### config.mk
export PLATFORM = ihp-sg13g2
export DESIGN_NAME = battery_bank_manager
export DESIGN_NICKNAME = d
export VERILOG_FILES = /design/src/rtl/battery_bank_manager.sv
export SDC_FILE = /design/constraint.sdc
export NUM_CORES = 1
export LEC_CHECK = 0
export BUFFER_PORTS_ARGS = -buffer_cell sg13g2_buf_2
export CELL_PAD_IN_SITES_DETAIL_PLACEMENT = 1
export CELL_PAD_IN_SITES_GLOBAL_PLACEMENT = 2
export CORE_ASPECT_RATIO = 1.1
export CORE_MARGIN = 17
export CORE_UTILIZATION = 25
export CTS_CLUSTER_DIAMETER = 50
export DETAILED_ROUTE_END_ITERATION = 8
export GPL_TIMING_DRIVEN = 0
export PLACE_DENSITY_LB_ADDON = 0.1
export SYNTH_ARGS = -nofsm -noshare
export SYNTH_HDL_FRONTEND = slang
export SYNTH_SLANG_ARGS = --single-unit
### constraint.sdc
create_clock -name clk -period 1 [get_ports clk]
set_input_delay 0.1 -clock clk [delete_from_list [all_inputs] [get_ports clk]]
set_output_delay 0.1 -clock clk [all_outputs]
set_load 0.005 [all_outputs]
### src/rtl/battery_bank_manager.sv
// battery_bank_manager
// N-channel battery bank controller. Each battery's level is classified as
// empty / low / full, each classification is debounced independently, and a
// three-state selection FSM connects the load to one non-empty battery at a
// time. When the active battery empties, the FSM breaks the load for one
// cycle before making the connection to the next available battery.
// Every output is driven straight from a register.

module battery_bank_manager #(
  parameter int WIDTH    = 4,
  parameter int N_BATT   = 2,
  parameter int EMPTY_TH = 0,
  parameter int LOW_TH   = 3,
  parameter int DEBOUNCE = 3,
  parameter int SEL_W    = ($clog2(N_BATT) > 1) ? $clog2(N_BATT) : 1
) (
  input  logic                      clk,
  input  logic                      rst,
  input  logic [N_BATT*WIDTH-1:0]   batt_level,
  output logic [N_BATT-1:0]         is_empty,
  output logic [N_BATT-1:0]         is_low,
  output logic                      all_full,
  output logic [SEL_W-1:0]          active_sel,
  output logic                      load_en,
  output logic                      switch_event,
  output logic [1:0]                led_state
);

  localparam int CNT_W = $clog2(DEBOUNCE) + 1;

  localparam logic [WIDTH-1:0] EMPTY_LVL = WIDTH'(EMPTY_TH);
  localparam logic [WIDTH-1:0] LOW_LVL   = WIDTH'(LOW_TH);
  localparam logic [WIDTH-1:0] FULL_LVL  = '1;
  localparam logic [CNT_W-1:0] CNT_LAST  = CNT_W'(DEBOUNCE - 1);

  localparam logic [1:0] LED_ALL_EMPTY = 2'b00;
  localparam logic [1:0] LED_LOW       = 2'b01;
  localparam logic [1:0] LED_NORMAL    = 2'b10;
  localparam logic [1:0] LED_ALL_FULL  = 2'b11;

  typedef enum logic [1:0] {
    IDLE   = 2'd0,
    SWITCH = 2'd1,
    RUN    = 2'd2
  } stateT;

  // Raw (undebounced) classifications
  logic [N_BATT-1:0] emptyRaw;
  logic [N_BATT-1:0] lowRaw;
  logic [N_BATT-1:0] fullRaw;

  // Debounced flags and their per-flag counters
  logic [N_BATT-1:0] isEmptyR;
  logic [N_BATT-1:0] isLowR;
  logic [N_BATT-1:0] fullR;
  logic              allFullR;
  logic [CNT_W-1:0]  emptyCnt [N_BATT];
  logic [CNT_W-1:0]  lowCnt   [N_BATT];
  logic [CNT_W-1:0]  fullCnt  [N_BATT];

  // Selection FSM state and registered outputs
  stateT             state;
  stateT             nextState;
  logic [SEL_W-1:0]  activeSel;
  logic              loadEn;
  logic              switchEvent;
  logic [1:0]        ledState;

  // Search results and next values of the registered outputs
  logic              lowFound;
  logic [SEL_W-1:0]  lowIdx;
  logic              wrapFound;
  logic [SEL_W-1:0]  wrapIdx;
  logic [SEL_W-1:0]  target;
  logic [SEL_W-1:0]  nextActiveSel;
  logic              nextLoadEn;
  logic              nextSwitchEvent;
  logic [1:0]        nextLedState;

  // One debounce step: returns {newFlag, newCount}. The counter only runs
  // while raw disagrees with the flag; the flag flips on the DEBOUNCE-th
  // consecutive disagreeing sample.
  function automatic logic [CNT_W:0] debStep(
    input logic             raw,
    input logic             flag,
    input logic [CNT_W-1:0] cnt
  );
    logic [CNT_W:0] res;
    if (raw == flag) begin
      res = {flag, {CNT_W{1'b0}}};
    end else if (cnt == CNT_LAST) begin
      res = {~flag, {CNT_W{1'b0}}};
    end else begin
      res = {flag, cnt + CNT_W'(1)};
    end
    return res;
  endfunction

  // Classify every battery level against the thresholds
  always_comb begin
    // NOTE: every combinational output gets a default before any branch or loop, so no path can leave it unassigned and infer a latch.
    emptyRaw = '0;
    lowRaw   = '0;
    fullRaw  = '0;
    for (int i = 0; i < N_BATT; i++) begin
      emptyRaw[i] = (batt_level[i*WIDTH +: WIDTH] <= EMPTY_LVL);
      lowRaw[i]   = (batt_level[i*WIDTH +: WIDTH] <= LOW_LVL);
      fullRaw[i]  = (batt_level[i*WIDTH +: WIDTH] == FULL_LVL);
    end
  end

  // Debounce the three flags of every battery and register the bank-full AND
  always_ff @(posedge clk) begin
    if (rst) begin
      isEmptyR <= '1;
      isLowR   <= '1;
      fullR    <= '0;
      allFullR <= 1'b0;
      // NOTE: the counter arrays are ordinary flops, not RAM, so they are cleared here with the rest of the state.
      for (int i = 0; i < N_BATT; i++) begin
        emptyCnt[i] <= '0;
        lowCnt[i]   <= '0;
        fullCnt[i]  <= '0;
      end
    end else begin
      // NOTE: state is updated with non-blocking assignments so every flop samples the pre-edge values of the others.
      for (int i = 0; i < N_BATT; i++) begin
        {isEmptyR[i], emptyCnt[i]} <= debStep(emptyRaw[i], isEmptyR[i], emptyCnt[i]);
        {isLowR[i],   lowCnt[i]}   <= debStep(lowRaw[i],   isLowR[i],   lowCnt[i]);
        {fullR[i],    fullCnt[i]}  <= debStep(fullRaw[i],  fullR[i],    fullCnt[i]);
      end
      allFullR <= &fullR;
    end
  end

  // Lowest-index non-empty battery, used when leaving IDLE
  always_comb begin
    lowFound = 1'b0;
    lowIdx   = '0;
    for (int i = 0; i < N_BATT; i++) begin
      if (!lowFound && !isEmptyR[i]) begin
        lowFound = 1'b1;
        lowIdx   = SEL_W'(i);
      end
    end
  end

  // First non-empty battery above the active one, wrapping, active excluded
  always_comb begin
    int idx;
    wrapFound = 1'b0;
    wrapIdx   = activeSel;
    idx       = 0;
    for (int k = 1; k < N_BATT; k++) begin
      idx = int'(activeSel) + k;
      if (idx >= N_BATT) begin
        idx = idx - N_BATT;
      end
      if (!wrapFound && !isEmptyR[idx]) begin
        wrapFound = 1'b1;
        wrapIdx   = SEL_W'(idx);
      end
    end
  end

  // Selection FSM: state register plus the registered outputs it produces
  always_ff @(posedge clk) begin
    if (rst) begin
      state       <= IDLE;
      activeSel   <= '0;
      loadEn      <= 1'b0;
      switchEvent <= 1'b0;
      ledState    <= LED_ALL_EMPTY;
    end else begin
      state       <= nextState;
      activeSel   <= nextActiveSel;
      loadEn      <= nextLoadEn;
      switchEvent <= nextSwitchEvent;
      ledState    <= nextLedState;
    end
  end

  // Selection FSM: next state and the battery to connect on SWITCH entry
  always_comb begin
    nextState = state;
    target    = activeSel;
    unique case (state)
      IDLE: begin
        if (lowFound) begin
          nextState = SWITCH;
          target    = lowIdx;
        end
      end
      SWITCH: begin
        nextState = RUN;
      end
      RUN: begin
        if (isEmptyR[activeSel]) begin
          if (wrapFound) begin
            nextState = SWITCH;
            target    = wrapIdx;
          end else begin
            nextState = IDLE;
          end
        end
      end
      default: begin
        nextState = IDLE;
      end
    endcase
  end

  // Selection FSM outputs, computed one cycle ahead and registered above
  always_comb begin
    nextLoadEn      = (nextState == RUN);
    nextSwitchEvent = (state == RUN) && (nextState == SWITCH);
    nextActiveSel   = (nextState == SWITCH) ? target : activeSel;
    if (&isEmptyR) begin
      nextLedState = LED_ALL_EMPTY;
    end else if (allFullR) begin
      nextLedState = LED_ALL_FULL;
    end else if (isLowR[activeSel]) begin
      nextLedState = LED_LOW;
    end else begin
      nextLedState = LED_NORMAL;
    end
  end

  assign is_empty     = isEmptyR;
  assign is_low       = isLowR;
  assign all_full     = allFullR;
  assign active_sel   = activeSel;
  assign load_en      = loadEn;
  assign switch_event = switchEvent;
  assign led_state    = ledState;

endmodule

==> results.toml, run 1 <==
[outcome]
status = "finished, final reports clean"

[routing]
drc = 0
drt-total-wl_um = 4860
firstDrtPassIters = 4
first_iter_violations = 38
avgRoutedWirePerCell_um = 22.4
antenna_left = 0
viasPerCell = 5.38
vias = 1168

[floorplanning]
start_util_pct = 25.6
dieWidth_um = 136
die_y_um = 146
row_count = 29
ios = 20
tapCellCount = 0
dieArea_um2 = 19800
coreArea_um2 = 11100

[synthesis]
yosysMostFrequentCell = "dfrbpq_1"
synth_top_area_share_pct = 53.5
ys_ff_latch = 31
seq_area_frac_synth_pct = 53.5
netlist.top_cell.by_area = "dfrbpq_1"
synth_area_um2 = 2840
avgSynthCellArea_um2 = 18.4
yosys-top-cells-count = "dfrbpq_1 (31), nand2b_1 (23), nand3b_1 (12)"
ys_types = 28
ys.flop_type = "dfrbpq_1"
yosys_warnings = 1
synth_area_leaders = "dfrbpq_1 (54%), nand2b_1 (7.4%), nand3b_1 (5.4%), o21ai_1 (3.2%), xor2_1 (3.1%)"
postSynthCellCount = 154

[finish]
fin_cells = 217
synthToLayoutAreaGrowth_pct = 19.6
drive_gt1_share_pct = 21.2
utilization_pct = 30.6
multi_input_area_um2 = 1260
fin_nets = 228
seqCellArea_um2 = 1520
num_antenna_cells = 0
fill_cells = 812

[grt]
first_global_vias = 1304
grt_pass1_wl_um = 7960
grt_max_degree = 9
grt_overflow = 0
antenna_found_initial = 0
grt_usage_pct = 3.72

[power]
leakage_nw = 475
irDropWorstVdd_uv = 3800
power_density_nw_per_um2 = 775

[setup_path]
crit_chain = "buf_4, buf_1, mux2_1, o21ai_1, nor2b_1"
critPathSlowestCell = "dfrbpq_1"
path_max_fanout = 8
critPathArrivalTime_ps = 970
critPathMaxStageDelay_ps = 180
crit_type = "flip-flop to flip-flop"
setup.worst_path.start_class = "flip-flop"
crit_required_ps = 1090
endpoint_kind = "flip-flop"

[cts]
cts-root-buf = "buf_4"
holdBufCountCts = 0
clock_latency_ps = 220
path_clk_slew_ps = 40
cts_htree_levels = 3
clock_sinks = 31
cts_buffers = 9
cts_resized = 0
cts_setup_buffers = 0
cts_tree = "done"
clock_path_buffers = 2

[sta]
rsz0062_at_grt = "false"
fin_crit_sh_pct = 87.9
setup_violations = 0
whs_ps = 137
worst_slew_pin_slew_ps = 189
fmax_ghz = 1.14
fin_setup_tns_ps = 0
fin_crit_ps = 879
drv_fanout = 0
post-route-worst-setup-slack_ps = 121
fin_skew_ps = 2.42
slew_headroom_pct = 92.5
report.final.slew_viol_count = 0
hold_viol_final = 0

[hold_path]
hold_class = "input port to flip-flop"

[place]
placedCellCount = 207
portBuffers = 19
dp_slack_ps = -87.4
place_hpwl_um = 3730
gp_congestion = 0.436

[job]
max_cap_violations = 0
==> per-stage QoR <==
stage	power [mW]	cell area [µm²]
global route	2.75	3390
CTS	2.67	3390
global placement	2.00	3230
finish	2.63	3390
detailed placement	2.01	3260
floorplan	1.93	3060
==> registers in the layout, indices dropped and copies added, names as in the netlist <==
| register | flops |
|---|---|
| emptyCnt | 6 |
| fullCnt | 6 |
| lowCnt | 6 |
| fullR | 2 |
| is_empty | 2 |
| is_low | 2 |
| led_state | 2 |
| state | 2 |
| active_sel | 1 |
| all_full | 1 |
| switch_event | 1 |
==> critical path, delay by kind of cell, from the launching register on <==
family | cells | cell delay (ps)
mux | 1 | 160
simple gates | 1 | 100
compound gates | 1 | 100
flops | 1 | 180
buf+inv | 2 | 210
==> worst paths after layout <==
kind,end,startpoint,cells past startpoint,slack [ps]
min,is_empty[1]$_SDFFE_PP1P_,batt_level[5],4,140
max reg2reg,state[1]$_SDFF_PP0_,is_empty[0]$_SDFFE_PP1P_,5,120
max,state[1]$_SDFF_PP0_,is_empty[0]$_SDFFE_PP1P_,5,120
min reg2reg,all_full$_SDFF_PP0_,fullR[1]$_SDFFE_PP0P_,2,310
==> kinds of logic after synthesis <==
kind of cell    Yosys count  share of synthesized area (%)
simple gates             79                           28.3
flops                    31                           53.5
compound gates           25                           8.95
xor+xnor                  6                           3.07
mux                       6                           3.96
buf+inv                   6                           1.92
other cells               1                          0.256
==> per-layer routing <==
| layer | wire [µm] | share of wire [%] | up-vias | global-route usage, % |
|---|---|---|---|---|
| Metal5 | 0 | 0 | - | 0 |
| Metal4 | 49 | 1.0 | 0 | 0 |
| Metal3 | 2010 | 41 | 10 | 5.72 |
| Metal2 | 2800 | 58 | 509 | 9.52 |
| Metal1 | - | - | 649 | - |
==> layout by cell type (no fill, tap or decap), drive strengths merged <==
master   n
buf     35
or4      2
o21ai   10
a21oi   10
nand3b  12
nand2b  23
nor2    15
nor2b    4
or3      4
mux2     6
nand2    7
a21o     4
nor4     2
xor2     6
nor3     4
tiehi   31
nand4    2
or2      4
dfrbpq  31
inv      4
a22oi    1
==> layout make-up <==
type                       count  share of cell area (%)
multi-input combinational    116                    37.1
inverter                       3                   0.481
timing repair buffer          23                    5.94
tie                           31                    6.63
clock buffer                   9                    3.85
sequential                    31                    44.8
clock inverter                 1                   0.160
buffer                         3                    1.12
==> report_power, final <==
group | total [mW] | internal (mW) | switching (mW)
Combinational | 0.207 | 0.110 | 0.0970
Clock | 0.636 | 0.332 | 0.304
Sequential | 1.79 | 1.74 | 0.0466
No activity file was read; power rests on OpenSTA's default activity.
==> run 2, diff against run 1 <==
--- a/config.mk
+++ b/config.mk
@@ -13,3 +13,3 @@
 export CORE_UTILIZATION = 25
-export CTS_CLUSTER_DIAMETER = 50
+export CTS_CLUSTER_DIAMETER = 30
 export DETAILED_ROUTE_END_ITERATION = 8
==> constraint.sdc (replaced) <==
create_clock -name clk -period 0.9 [get_ports clk]
set_input_delay 0.09 -clock clk [delete_from_list [all_inputs] [get_ports clk]]
set_output_delay 0.09 -clock clk [all_outputs]
set_load 0.01 [all_outputs]
==> run 2 against run 1 <==
  * Critical path type unchanged
  * Clock power grew 11%
  * Routed wire length up 0.33%
  * Sequential cell count is the same
  * Maximum frequency rose by 9.8%
  * Critical endpoint unchanged
  * Final area increased by 0.27%
==> results.toml, run 2 (synthesized netlist as in run 1, its figures left out) <==
[routing]
vias = 1154
drt-total-wl_um = 4880
metal2_length_um = 2770
viasPerCell = 5.32
drc = 0
metal3WireLength_um = 2030
antenna_left = 0
avgRoutedWirePerCell_um = 22.5
firstDrtPassIters = 4
first_iter_violations = 34
wl_metal4_um = 75

[setup_path]
crit_type = "flip-flop to flip-flop"
path_common_cell = "buf_4"
reg2reg_slack_ps = 100
critPathTopFamily = "flip-flops"
endpoint_kind = "flip-flop"
reg2reg_from = "is_empty[0]$_SDFFE_PP1P_"
critPathSlowestCell = "dfrbpq_1"
critPathMaxStageDelay_ps = 180
path_max_fanout = 8
crit_required_ps = 990
r2r-end = "state[1]$_SDFF_PP0_"
setup.worst_path.start_class = "flip-flop"
crit_chain = "buf_4, buf_4, mux2_1, o21ai_1, nor2b_1"
critPathArrivalTime_ps = 890
critical_path_buf_inv_count = 2
r2r_cells = 5

[sta]
report.final.slew_viol_count = 0
fin_crit_ps = 801
post-route-worst-setup-slack_ps = 99.3
fin_crit_sh_pct = 89.0
hold_viol_final = 0
setup_violations = 0
fin_skew_ps = 2.42
slew_headroom_pct = 92.4
fin_setup_tns_ps = 0
drv_fanout = 0
worst_slew_pin_slew_ps = 189
whs_ps = 128
fmax_ghz = 1.25
rsz0062_at_grt = "false"

[cts]
holdBufCountCts = 0
clock_latency_ps = 220
clock_path_buffers = 2
path_clk_slew_ps = 40
cts_buffers = 9
cts_htree_levels = 3
clock_sinks = 31
cts-root-buf = "buf_4"
cts_setup_buffers = 0
cts_resized = 0
cts_tree = "done"

[floorplanning]
die_y_um = 146
dieArea_um2 = 19800
dieWidth_um = 136
coreArea_um2 = 11100
tapCellCount = 0
ios = 20
row_count = 29
start_util_pct = 25.6

[grt]
first_global_vias = 1304
grt_overflow = 0
grt_max_degree = 9
grt_usage_pct = 3.72
grt_pass1_wl_um = 7960
antenna_found_initial = 0

[finish]
drive_gt1_share_pct = 22.1
design_area_um2 = 3400
synthToLayoutAreaGrowth_pct = 19.9
fill_cells = 811
multi_input_area_um2 = 1260
num_antenna_cells = 0
fin_cells = 217
top_regs = "emptyCnt (6), fullCnt (6), lowCnt (6)"
mostFrequentLayoutCells = "dfrbpq_1 (31), tiehi (31), nand2b_1 (23)"
seqCellArea_um2 = 1520
utilization_pct = 30.6
fin_nets = 228

[power]
power_mw = 2.93
leakage_nw = 474
irDropWorstVdd_uv = 4230
power_density_nw_per_um2 = 861

[job]
max_cap_violations = 0

[place]
portBuffers = 19
gp_congestion = 0.436
place_hpwl_um = 3730
dp_slack_ps = -177
placedCellCount = 207
dpl_cell_area_um2 = 3260

[hold_path]
hold-path-endpoint = "is_empty[1]$_SDFFE_PP1P_"
min_from = "batt_level[5]"
hold_class = "input port to flip-flop"
min_path_cells = 4

[outcome]
status = "finished, final reports clean"
run 2: metal layers:
metal	share of wire, %	global-route usage (%)	vias up
Metal4	1.5	0	0
Metal3	42	5.72	10
Metal1	-	-	648
Metal2	57	9.52	496
Metal5	0	0	-
run 2: layout make-up:
cell class	count	area share (%)
repair buffers	23	6.19
inverters	3	0.480
flip-flops and latches	31	44.6
clock buffers	9	3.84
multi-input cells	116	37.0
tie cells	31	6.61
clock inverters	1	0.160
plain buffers	3	1.12
run 2: worst max path at each step:
stage / startpoint / to / slack (ps) / cells after the start
floorplan: active_sel$_SDFFE_PP0P_ / state[1]$_SDFF_PP0_ / 160 / 3
global placement: batt_level[6] / emptyCnt[0]$_SDFF_PP0_ / 90 / 4
detailed placement: rst / lowCnt[0]$_SDFF_PP0_ / -180 / 7
CTS: is_empty[0]$_SDFFE_PP1P_ / emptyCnt[3]$_SDFF_PP0_ / 1 / 5
global route: rst / lowCnt[2]$_SDFF_PP0_ / 10 / 7
finish: is_empty[0]$_SDFFE_PP1P_ / state[1]$_SDFF_PP0_ / 100 / 5
run 2: power breakdown:
part           switching, mW  total [mW]  internal [mW]
Clock                  0.336       0.705          0.369
Sequential            0.0520        1.99           1.93
Combinational          0.112       0.238          0.126
Total                  0.500        2.93           2.43
run 2: tightest hold or removal path, stage by stage:
cell and delay (ps):
buf_2 60, nor4_2 40, nand3b_1 40, nand3b_1 70
